==> config.mk <==
export PLATFORM = asap7
export DESIGN_NAME = hmvq6_sel_flat
export DESIGN_NICKNAME = d
export VERILOG_FILES = /design/src/rtl/hmvq6_sel_if.sv /design/src/rtl/hmvq6_sel.sv /design/src/flat_wrapper.sv
export SDC_FILE = /design/constraint.sdc
export NUM_CORES = 1
export LEC_CHECK = 0
export CAP_MARGIN = 20
export CORE_UTILIZATION = 45
export CORNER = TC
export CTS_CLUSTER_DIAMETER = 20
export DETAILED_ROUTE_END_ITERATION = 12
export DONT_BUFFER_PORTS = 1
export GPL_ROUTABILITY_DRIVEN = 0
export SLEW_MARGIN = 30
export SYNTH_ARGS = -nofsm -noshare
export SYNTH_HDL_FRONTEND = slang
export SYNTH_SLANG_ARGS = --single-unit
==> constraint.sdc <==
# times in ps, capacitances in fF
create_clock -name clk -period 930 [get_ports clk]
set_clock_uncertainty 10 [all_clocks]
set_input_delay 279 -clock clk [delete_from_list [all_inputs] [get_ports clk]]
set_output_delay 279 -clock clk [all_outputs]
set_load 0.5 [all_outputs]
==> src/rtl/hmvq6_sel_if.sv <==
// Bus bundle for hmvq6_sel: strobe, code and loop-filter outputs in; selection vector and status out.
interface hmvq6_sel_if #(
    parameter int unsigned TIE_CNT_W = 16
);
    logic                 clk_en;
    logic [2:0]           code;
    logic [5:0]           sfm5;
    logic [5:0]           sfm4;
    logic [5:0]           sfm3;
    logic [5:0]           sfm2;
    logic [5:0]           sfm1;
    logic [5:0]           sfm0;
    logic                 ovf_clr;
    logic [5:0]           sv;
    logic [2:0]           ptr;
    logic                 ovf_flag;
    logic [TIE_CNT_W-1:0] tie_cnt;

    modport master (
        output clk_en, code, sfm5, sfm4, sfm3, sfm2, sfm1, sfm0, ovf_clr,
        input  sv, ptr, ovf_flag, tie_cnt
    );

    modport slave (
        input  clk_en, code, sfm5, sfm4, sfm3, sfm2, sfm1, sfm0, ovf_clr,
        output sv, ptr, ovf_flag, tie_cnt
    );
endinterface

==> src/rtl/hmvq6_sel.sv <==
// Six-element mismatch-shaping vector quantizer with combinational selection.
// Define HMVQ6_LFSR_TIEBREAK_EN for a pseudo-random tie-break start index instead of round-robin.
module hmvq6_sel #(
    parameter int unsigned TIE_CNT_W = 16
) (
    input  logic        clk,
    input  logic        rst,
    hmvq6_sel_if.slave  bus
);
    localparam int unsigned N_EL  = 6;
    localparam int unsigned IDX_W = 3;
    localparam int unsigned SFM_W = 6;
    localparam logic [IDX_W-1:0] CODE_ILLEGAL = IDX_W'(7);
    localparam logic [IDX_W-1:0] LAST_IDX     = IDX_W'(N_EL - 1);

    logic [SFM_W-1:0]     sfm_c  [N_EL];
    logic [IDX_W-1:0]     rank_c [N_EL];
    logic [IDX_W-1:0]     beat_c [N_EL];
    logic [IDX_W-1:0]     n_c;
    logic [N_EL-1:0]      sv_c;
    logic                 tie_c;
    logic [IDX_W-1:0]     ptr_step_c;

    logic [IDX_W-1:0]     ptr_q, ptr_d;
    logic                 ovf_q, ovf_d;
    logic [TIE_CNT_W-1:0] tie_q, tie_d;

    assign sfm_c[0] = bus.sfm0;
    assign sfm_c[1] = bus.sfm1;
    assign sfm_c[2] = bus.sfm2;
    assign sfm_c[3] = bus.sfm3;
    assign sfm_c[4] = bus.sfm4;
    assign sfm_c[5] = bus.sfm5;

    assign n_c = (bus.code == CODE_ILLEGAL) ? IDX_W'(N_EL) : bus.code;

    // Rank of each element relative to the tie-break start index, (i - ptr) mod 6
    always_comb begin
        for (int i = 0; i < int'(N_EL); i++) begin
            if (IDX_W'(i) >= ptr_q) begin
                rank_c[i] = IDX_W'(i) - ptr_q;
            end else begin
                rank_c[i] = IDX_W'(i) + IDX_W'(N_EL) - ptr_q;
            end
        end
    end

    // Element i is selected when fewer than n elements beat it
    always_comb begin
        sv_c = '0;
        for (int i = 0; i < int'(N_EL); i++) begin
            beat_c[i] = '0;
            for (int j = 0; j < int'(N_EL); j++) begin
                if ((j != i) &&
                    ((sfm_c[j] > sfm_c[i]) ||
                     ((sfm_c[j] == sfm_c[i]) && (rank_c[j] < rank_c[i])))) begin
                    beat_c[i] = beat_c[i] + IDX_W'(1);
                end
            end
            sv_c[i] = (beat_c[i] < n_c);
        end
    end

    // A selected and an unselected element share the same filter value
    always_comb begin
        tie_c = 1'b0;
        for (int i = 0; i < int'(N_EL); i++) begin
            for (int j = 0; j < int'(N_EL); j++) begin
                if (sv_c[i] && !sv_c[j] && (sfm_c[i] == sfm_c[j])) begin
                    tie_c = 1'b1;
                end
            end
        end
    end

`ifdef HMVQ6_LFSR_TIEBREAK_EN
    localparam int unsigned LFSR_W = 7;
    localparam logic [LFSR_W-1:0] LFSR_SEED = LFSR_W'(1);

    logic [LFSR_W-1:0] lfsr_q, lfsr_d, lfsr_step_c;

    assign lfsr_step_c = {lfsr_q[5:0], lfsr_q[6] ^ lfsr_q[5]};
    assign ptr_step_c  = (lfsr_step_c[2:0] < IDX_W'(N_EL)) ? lfsr_step_c[2:0]
                                                          : lfsr_step_c[2:0] - IDX_W'(N_EL);

    always_comb begin
        lfsr_d = lfsr_q;
        if (bus.clk_en) begin
            lfsr_d = lfsr_step_c;
        end
    end

    always_ff @(posedge clk) begin
        if (rst) begin
            lfsr_q <= LFSR_SEED;
        end else begin
            lfsr_q <= lfsr_d;
        end
    end
`else
    assign ptr_step_c = (ptr_q == LAST_IDX) ? '0 : ptr_q + IDX_W'(1);
`endif

    // Set of the overflow flag wins over a same-cycle clear
    always_comb begin
        ptr_d = ptr_q;
        ovf_d = ovf_q;
        tie_d = tie_q;
        if (bus.ovf_clr) begin
            ovf_d = 1'b0;
        end
        if (bus.clk_en) begin
            ptr_d = ptr_step_c;
            if (bus.code == CODE_ILLEGAL) begin
                ovf_d = 1'b1;
            end
            if (tie_c && (tie_q != '1)) begin
                tie_d = tie_q + TIE_CNT_W'(1);
            end
        end
    end

    always_ff @(posedge clk) begin
        if (rst) begin
            ptr_q <= '0;
            ovf_q <= 1'b0;
            tie_q <= '0;
        end else begin
            ptr_q <= ptr_d;
            ovf_q <= ovf_d;
            tie_q <= tie_d;
        end
    end

    assign bus.sv       = sv_c;
    assign bus.ptr      = ptr_q;
    assign bus.ovf_flag = ovf_q;
    assign bus.tie_cnt  = tie_q;
endmodule

==> src/flat_wrapper.sv <==
// flat-port wrapper written by rule: the top's interface ports become plain ports
module hmvq6_sel_flat 
#(
    parameter int unsigned TIE_CNT_W = 16
)
  (clk, rst, bus_clk_en, bus_code, bus_sfm5, bus_sfm4, bus_sfm3, bus_sfm2, bus_sfm1, bus_sfm0, bus_ovf_clr, bus_sv, bus_ptr, bus_ovf_flag, bus_tie_cnt);
  hmvq6_sel_if #(.TIE_CNT_W(TIE_CNT_W)) bus_i ();
  input  logic clk;
  input  logic rst;
  input wire logic [$bits(bus_i.clk_en)-1:0] bus_clk_en;
  input wire logic [$bits(bus_i.code)-1:0] bus_code;
  input wire logic [$bits(bus_i.sfm5)-1:0] bus_sfm5;
  input wire logic [$bits(bus_i.sfm4)-1:0] bus_sfm4;
  input wire logic [$bits(bus_i.sfm3)-1:0] bus_sfm3;
  input wire logic [$bits(bus_i.sfm2)-1:0] bus_sfm2;
  input wire logic [$bits(bus_i.sfm1)-1:0] bus_sfm1;
  input wire logic [$bits(bus_i.sfm0)-1:0] bus_sfm0;
  input wire logic [$bits(bus_i.ovf_clr)-1:0] bus_ovf_clr;
  output wire logic [$bits(bus_i.sv)-1:0] bus_sv;
  output wire logic [$bits(bus_i.ptr)-1:0] bus_ptr;
  output wire logic [$bits(bus_i.ovf_flag)-1:0] bus_ovf_flag;
  output wire logic [$bits(bus_i.tie_cnt)-1:0] bus_tie_cnt;
  assign bus_i.clk_en = bus_clk_en;
  assign bus_i.code = bus_code;
  assign bus_i.sfm5 = bus_sfm5;
  assign bus_i.sfm4 = bus_sfm4;
  assign bus_i.sfm3 = bus_sfm3;
  assign bus_i.sfm2 = bus_sfm2;
  assign bus_i.sfm1 = bus_sfm1;
  assign bus_i.sfm0 = bus_sfm0;
  assign bus_i.ovf_clr = bus_ovf_clr;
  assign bus_sv = bus_i.sv;
  assign bus_ptr = bus_i.ptr;
  assign bus_ovf_flag = bus_i.ovf_flag;
  assign bus_tie_cnt = bus_i.tie_cnt;
  hmvq6_sel #(.TIE_CNT_W(TIE_CNT_W)) u_core (.clk(clk), .rst(rst), .bus(bus_i));
endmodule
==> impl_metrics.tcl, run 1 <==
set metrics [dict create \
    status "completed" \
    ys_seq_elements 20 \
    hold_path.class "register to register" \
    clock_latency_ps 53 \
    drv_slew 0 \
    ff2ff_path_depth 17 \
    leakagePower_nw 57.1 \
    syn_avg_cell_area_um2 0.113 \
    cts-root-buf "BUFx4" \
    ys.warnings.count 1 \
    relSlewSlack_pct 59.2 \
    diodes 0 \
    crit_type "primary input to output port" \
    holdPathStages 2 \
    synth.area.top_cells "XNOR2x2 12%, DFFHQNx1 7.8%, OA21x2 6.4%, AO21x1 5.4%, XOR2x2 5.3%" \
    wl_m3_um 1000 \
    grt_pass1_vias 5418 \
    grt_max_degree 19 \
    dr.first_iter.drc_count 150 \
    irDropWorstVdd_mv 0.686 \
    ios 69 \
    critPathLaunchType "primary input" \
    ant_nets 0 \
    clk_pin_slew_worst_paths_ps 24 \
    synth_cell_types 47 \
    io_buffers 0 \
    wl_m2_um 674 \
    fin_hold_ws_ps 65.6 \
    layout_commonest_cell "INVx1" \
    cts.repair.resized 0 \
    crit_fanout 12 \
    hold_violations 0 \
    multi_input_area_um2 61.9 \
    vias 6047 \
    netlist_instances 664 \
    power_uw 148 \
    dr_wl_m4_um 214 \
    synth_nets 708 \
    clock_sinks 20 \
    synth_top_area_share_pct 12.0 \
    drive_gt1_share_pct 41.7 \
    cts_setup_buffers 0 \
    synthArstFlopShare_pct 0 \
    cts.htree.levels 1 \
    routed_via_density 8.40 \
    grt_setup_unrepaired "false" \
    final.setup.tns_ps 0 \
    cp-end-kind "output port" \
    setup_violations 0 \
    cts_hold_buf 0 \
    grt.total_usage_pct 10.2 \
    cts_buffer_depth 2 \
    ys.flop_type "DFFHQNx1" \
    tightestPinTransition_ps 131 \
    max_freq_ghz 1.10 \
    die_x_um 14.9 \
    yosysSeqAreaShare_pct 7.77 \
    nets 671 \
    post_drt_wl_per_cell_um 2.73 \
    cellPowerDensity_nw_per_um2 1970 \
    maxCapViolCount 0 \
    fillers 874 \
    place_hpwl_um 1600 \
    initial_core_util_pct 46.0 \
    worstPathRequired_ps 641 \
    num_rows 47 \
    cts_tree "built" \
    mostFrequentLayoutCells "70 x INVx1, 56 x XNOR2x2, 47 x OA21x2" \
    area.growth.synth_to_final_pct -0.195 \
    dp_cells 716 \
    regArea_um2 5.83 \
    stdcell_count 720 \
    post-route-min-period_ps 906 \
    cp_slowest_cell "OR5x1" \
    worstPathCellList "XOR2x2 > AO221x1 > AO21x1 > OR5x1 > OA21x2 > NAND2x2 > INVx2 > FAx1 > INVx1 > AND4x1 > OA22x2 > OR2x2" \
    grt_pass1_wl_um 2910 \
    core_um2 163 \
    fp.dieArea_um2 222 \
    dr.pass1.iters 4 \
    fin_crit_sh_pct 97.4 \
    numCtsBuffers 3 \
    die_height_um 14.9 \
    route.detailed.drc 0 \
    overflow 0 \
    critical_path.max_stage_delay_ps 53 \
    arrival_ps 617 \
    synth_area_leader_cell "XNOR2x2" \
    routed_wl_um 1970 \
    netlist_area_um2 75.1 \
]
==> cells in the mapped netlist (12+ instances only) <==
cell type  instances
OA21x2            47
BUFx2             37
OR3x1             15
AND4x1            13
AND3x1            26
DFFHQNx1          20
INVx1             70
NOR2x1            27
AO21x1            46
OA211x2           19
OAI21x1           19
MAJx2             17
AOI21x1           22
XNOR2x2           56
XOR2x2            25
NAND2x1           43
AND2x2            38
AO22x1            12
==> layer usage <==
layer  share of wire (%)  GRT usage [%]
M7                     0              0
M6                     0              0
M5                   3.9           2.43
M4                    11           3.16
M3                    51           22.4
M2                    34           21.3
==> layout make-up <==
cell class / instances / area share [%]
Clock buffer: 4 / 0.564
Inverter: 74 / 4.40
Multi-Input combinational cell: 520 / 82.6
Sequential cell: 20 / 7.79
Tap cell: 94 / 3.66
Timing Repair Buffer: 8 / 1.01
==> worst max-delay path, delay by kind of cell <==
family,cells,cell delay (ps)
AND/OR/NAND/NOR,4,126
adder cells (fa/ha/maj),1,40
buffers and inverters,2,31
XOR/XNOR,1,25
AO/OA/AOI/OAI,4,112
==> final timing paths <==
path | start | to | slack [ps]
worst max-delay path | bus_sfm0[4] | bus_sv[0] | 24
worst min-delay path | u_core.bus.ovf_flag | u_core.bus.ovf_flag | 66
worst max register to register | u_core.bus.ptr[2] | u_core.bus.tie_cnt[3] | 253
worst min register to register | u_core.bus.ovf_flag | u_core.bus.ovf_flag | 66
==> power by group <==
| part | switching, mW | internal, mW |
|---|---|---|
| sequential | 0.00155 | 0.0264 |
| combinational | 0.0510 | 0.0525 |
| clock | 0.00824 | 0.00783 |
==> state kept, by name (all words and copies together), names as in the netlist <==
register,flops
u_core.bus.tie_cnt,16
u_core.bus.ptr,3
u_core.bus.ovf_flag,1
==> cell families after synthesis <==
| kind of cell | Yosys count | share of synthesized area (%) |
|---|---|---|
| flip-flops | 20 | 7.77 |
| adder cells (fa/ha/maj) | 18 | 3.24 |
| AO/OA/AOI/OAI | 228 | 37.6 |
| buffers and inverters | 124 | 9.81 |
| XOR/XNOR | 82 | 17.5 |
| AND/OR/NAND/NOR | 192 | 24.1 |
==> stage by stage <==
stage	setup WS (ps)	utilization, %	cell area, µm²
floorplan	0.795	-	75.1
global placement	27.2	45.7	74.5
detailed placement	23.5	45.7	74.5
CTS	26.0	45.9	74.9
global route	14.2	45.9	74.9
finish	24.3	45.9	74.9
Power figures use the tool's default switching activity.
==> run 2, diff against run 1 <==
BUFFER_PORTS_ARGS = -buffer_cell BUFx2_ASAP7_75t_R   (was unset)
CORE_UTILIZATION = 55   (was 45)
DONT_BUFFER_PORTS = unset   (was 1)
PLACE_DENSITY = 0.8   (was unset)
==> run 2 against run 1 <==
Effect of this change: sequential share of layout area down 0.91 points; final cell count up 16%; clock power about the same; critical path depth up 2; sequential cell count unchanged; first-iteration DRC count up 1.3%; setup slack worse by 19 ps; utilization up 18 points; combinational power up 24%; die area down 16%; worst hold slack better by 0.27 ps; register-to-register slack worse by 9 ps; largest cell class unchanged.
==> impl_metrics.tcl, run 2 (same netlist as run 1, synthesis figures left out) <==
set metrics [dict create \
    status "completed" \
    finalWorstSetupSlack_ps 5.37 \
    crit-reg2reg-capture "u_core.bus.tie_cnt[2]" \
    p_clk_share_pct 9.2 \
    dr.first_iter.drc_count 152 \
    crit_fanout 11 \
    reg2reg_from "u_core.bus.ptr[2]" \
    area.growth.synth_to_final_pct 13.0 \
    cp-end-kind "output port" \
    crit_top_cell "XNOR2x2" \
    initial_core_util_pct 57.0 \
    grt_setup_unrepaired "true" \
    numCtsBuffers 3 \
    ff2ff_path_depth 21 \
    post_drt_wl_per_cell_um 2.31 \
    route.detailed.drc 0 \
    dr.pass1.iters 4 \
    tightestPinTransition_ps 121 \
    leakagePower_nw 69.9 \
    final_util_pct 64.4 \
    cellPowerDensity_nw_per_um2 2040 \
    vias 6713 \
    max_freq_ghz 1.08 \
    post-route-min-period_ps 925 \
    cts_tree "built" \
    clk_pin_slew_worst_paths_ps 24 \
    ios 69 \
    dpl_cell_area_um2 83.5 \
    cts.htree.levels 1 \
    power_uw 173 \
    arrival_ps 636 \
    maxCapViolCount 0 \
    nets 795 \
    core_um2 132 \
    crit_type "primary input to output port" \
    grt.total_usage_pct 12.0 \
    grt_pass1_wl_um 2980 \
    cp_slowest_cell "OR4x1" \
    routed_wl_um 1930 \
    dp_cells 822 \
    drv_slew 0 \
    p_sw_uw 74.7 \
    grt_pass1_vias 6065 \
    diodes 0 \
    fin_crit_sh_pct 99.4 \
    p_seq_share_pct 16.2 \
    hold_path.class "register to register" \
    ant_nets 0 \
    crit_path_end "bus_sv[3]" \
    critPathLaunchType "primary input" \
    fp.dieArea_um2 187 \
    place_hpwl_um 1620 \
    power_frac_comb_pct 74.6 \
    p_sw_share_pct 43.2 \
    hold_violations 0 \
    relSlewSlack_pct 62.1 \
    place_worst_setup_slack_ps 1.05 \
    min_from "u_core.bus.ovf_flag" \
    worstPathCellList "BUFx3 > BUFx6f > XNOR2x2 > OA211x2 > INVx1 > OR4x1 > OA22x2 > XNOR2x2 > XNOR2x2 > OA211x2 > OAI22x1 > NAND2x1 > INVx2 > BUFx2" \
    cts_buffer_depth 2 \
    stdcell_count 834 \
    clock_sinks 20 \
    critical_path.max_stage_delay_ps 40 \
    io_buffers 68 \
    crit_start "bus_sfm3[4]" \
    irDropWorstVdd_mv 1.15 \
    die_x_um 13.7 \
    final_area_um2 84.8 \
    r2r_setup_slack_ps 245 \
    overflow 0 \
    worstPathRequired_ps 641 \
    clock_latency_ps 53 \
    largest_reg_flops 16 \
    setup_violations 0 \
    die_height_um 13.7 \
    cts-root-buf "BUFx4" \
    mostFrequentLayoutCells "69 x INVx1, 65 x BUFx2, 61 x BUFx3" \
    drive_gt1_share_pct 51.5 \
    internal-power_uw 98.2 \
    num_rows 42 \
    grt_max_degree 19 \
    layout_commonest_cell "INVx1" \
    routed_via_density 8.05 \
]
[run 2: cell count changes in the layout (fill, tap and decap cells not counted), sizes merged]
cell | previous run | this run
BUF | 12 | 136
[run 2: repair_timing]
action	in CTS	in global routing
hold buffers	0	0
setup buffers	0	8
endpoints found under the setup margin	0	5
resized for setup	0	7
[run 2: worst min-delay path by stage]
stage / to / cells past startpoint
floorplan: u_core.bus.ovf_flag / 2
global placement: u_core.bus.ovf_flag / 2
detailed placement: u_core.bus.ovf_flag / 2
CTS: u_core.bus.ovf_flag / 2
global route: u_core.bus.ovf_flag / 2
finish: u_core.bus.ovf_flag / 2
[run 2: worst max-delay path: cells and delay by family]
family          cells  cell delay (ps)
xor+xnor            3               98
buf+inv             5               78
simple gates        2               57
compound gates      4              120
[run 2: stage by stage]
stage / hold slack [ps] / setup TNS, ps
2_1_floorplan: 63.3 / 0
3_3_place_gp: 65.7 / 0
3_5_place_dp: 65.3 / 0
4_1_cts: 66.1 / 0
5_1_grt: 70.0 / -7.65
6_report: 65.9 / 0
[run 2: area by class of cell]
class,count,area (µm²)
Clock buffer,4,0.423
Fill cell,697,46.8
Inverter,74,3.31
Multi-Input combinational cell,520,61.9
Sequential cell,20,5.83
Tap cell,84,2.45
Timing Repair Buffer,132,10.9
[run 2: power by group through the flow]
stage | clock network, mW | logic [mW] | registers, mW
final | 0.0160 | 0.129 | 0.0279
after global routing | 0.0169 | 0.133 | 0.0280
after floorplan | 0 | 0.104 | 0.0281
after global placement | 0 | 0.124 | 0.0290
after CTS | 0.0161 | 0.126 | 0.0279
after detailed placement | 0 | 0.125 | 0.0290
[run 2: per-layer routing]
metal  GRT usage, %  wire (µm)
M7                0          0
M6                0          0
M5             2.28         70
M4             2.31        239
M3             25.9        964
M2             26.8        653
==> run 3, diff against run 2 <==
CTS_BUF_LIST = BUFx2_ASAP7_75t_R   (was unset)
==> run 3 against run 2 <==
Effect of this change: sequential power about the same; register-to-register slack got worse by 3 ps; largest power group unchanged; maximum frequency shrank 0.49%; worst hold slack got worse by 1.2 ps; global-route usage barely moved; via count decreased by 0.16%; sequential share of layout area is essentially flat; sequential cell count stayed put; final area shrank 0.17%; routed wire length down 0.26%; clock power shrank 26%; clock-buffer cell count fell by 1.
==> impl_metrics.tcl, run 3 (same netlist as run 1, synthesis figures left out) <==
set metrics [dict create \
    holdPathStages 2 \
    ff2ff_path_depth 21 \
    place_worst_setup_slack_ps 1.05 \
    dr_wl_m4_um 235 \
    cts.htree.levels 1 \
    tightestPinTransition_ps 125 \
    io_buffers 68 \
    numCtsBuffers 3 \
    drive_gt1_share_pct 51.5 \
    post_drt_wl_per_cell_um 2.30 \
    min_from "u_core.bus.ovf_flag" \
    setup_violations 0 \
    area.growth.synth_to_final_pct 12.8 \
    die_height_um 13.7 \
    max_freq_ghz 1.08 \
    cts-root-buf "BUFx2" \
    initial_core_util_pct 57.0 \
    final_area_um2 84.7 \
    clock_sinks 20 \
    relSlewSlack_pct 60.9 \
    cts_tree "built" \
    vias 6702 \
    final_util_pct 64.3 \
    ios 69 \
    wl_m2_um 659 \
    largest_reg_flops 16 \
    leakagePower_nw 69.7 \
    grt.total_usage_pct 12.0 \
    hold_violations 0 \
    cp-end-kind "output port" \
    wl_m3_um 958 \
    drv_slew 0 \
    arrival_ps 640 \
    die_x_um 13.7 \
    fin_crit_sh_pct 99.9 \
    top_layer "M5" \
    route.detailed.drc 0 \
    grt_pass1_vias 6040 \
    nets 795 \
    grt_setup_unrepaired "true" \
    critPathLaunchType "primary input" \
    clock_latency_ps 49 \
    worstPathRequired_ps 641 \
    grt_max_degree 19 \
    finalWorstSetupSlack_ps 0.850 \
    routed_via_density 8.04 \
    irDropWorstVdd_mv 0.870 \
    grt_pass1_wl_um 2980 \
    hold_path.class "register to register" \
    crit-reg2reg-capture "u_core.bus.tie_cnt[2]" \
    diodes 0 \
    mostFrequentLayoutCells "69 x INVx1, 68 x BUFx2, 61 x BUFx3" \
    power_uw 169 \
    cts_hold_buf 0 \
    dr.pass1.iters 4 \
    clk_pin_slew_worst_paths_ps 37 \
    layout_commonest_cell "INVx1" \
    routed_wl_um 1920 \
    crit_fanout 11 \
    core_um2 132 \
    reg2reg_from "u_core.bus.ptr[2]" \
    dpl_cell_area_um2 83.5 \
    cellPowerDensity_nw_per_um2 1990 \
    cts_buffer_depth 2 \
    overflow 0 \
    ant_nets 0 \
    num_rows 42 \
    r2r_setup_slack_ps 242 \
    post-route-min-period_ps 929 \
    crit_type "primary input to output port" \
    dr.first_iter.drc_count 150 \
    fp.dieArea_um2 187 \
    place_hpwl_um 1620 \
    min_to "u_core.bus.ovf_flag" \
    status "completed" \
    maxCapViolCount 0 \
]
==> run 3: changes by cell type in the layout (fill, tap and decap cells not counted) <==
cell,before,now
BUFx2,65,68
BUFx4,3,0
INVx2,5,6
BUFx4f,3,2
==> run 3: power breakdown <==
| group | switching, mW | internal (mW) |
|---|---|---|
| Combinational | 0.0650 | 0.0640 |
| Sequential | 0.00157 | 0.0263 |
| Clock | 0.00831 | 0.00363 |
==> run 3: critical path, cell delays in order <==
cell and delay (ps):
BUFx3 17, BUFx6f 23, XNOR2x2 31, OA211x2 30
INVx1 10, OR4x1 42, OA22x2 35, XNOR2x2 31
XNOR2x2 37, OA211x2 37, OAI22x1 19, NAND2x1 17
INVx2 11, BUFx2 18
==> run 3: routing by layer <==
metal / track usage, % / up-vias
M7: 0 / -
M6: 0 / 0
M5: 2.47 / 0
M4: 2.37 / 72
M3: 25.8 / 596
M2: 26.9 / 3519
M1: - / 2515
==> run 3: cell type report <==
| cell class | count | area (µm²) |
|---|---|---|
| repair buffers | 132 | 10.9 |
| flip-flops and latches | 20 | 5.83 |
| multi-input cells | 520 | 61.9 |
| clock buffers | 3 | 0.219 |
| clock inverters | 1 | 0.0583 |
| fillers | 700 | 47.0 |
| well taps | 84 | 2.45 |
| inverters | 74 | 3.31 |
==> run 3: timing repair <==
| item | 4_1_cts | 5_1_grt |
|---|---|---|
| setup endpoints to repair | 0 | 5 |
| gates resized for setup | 0 | 7 |
| setup buffers | 0 | 8 |
==> run 3: how the worst max path moves through the flow <==
stage / depth (start not counted) / startpoint / end / slack [ps]
2_1_floorplan: 14 / bus_sfm0[4] / bus_sv[0] / 0.8
3_3_place_gp: 14 / bus_sfm3[4] / bus_sv[3] / 2
3_5_place_dp: 14 / bus_sfm3[4] / bus_sv[3] / 1
4_1_cts: 14 / bus_sfm3[4] / bus_sv[3] / 0.1
5_1_grt: 14 / bus_sfm3[4] / bus_sv[3] / -3
6_report: 14 / bus_sfm3[4] / bus_sv[3] / 0.9
==> run 3: metrics by stage <==
stage | TNS, ps | instances | hold WS (ps)
2_1_floorplan | 0 | 664 | 63.3
3_3_place_gp | 0 | 822 | 65.7
3_5_place_dp | 0 | 822 | 65.3
4_1_cts | 0 | 826 | 64.9
5_1_grt | -7.65 | 834 | 69.1
6_report | 0 | 834 | 64.7
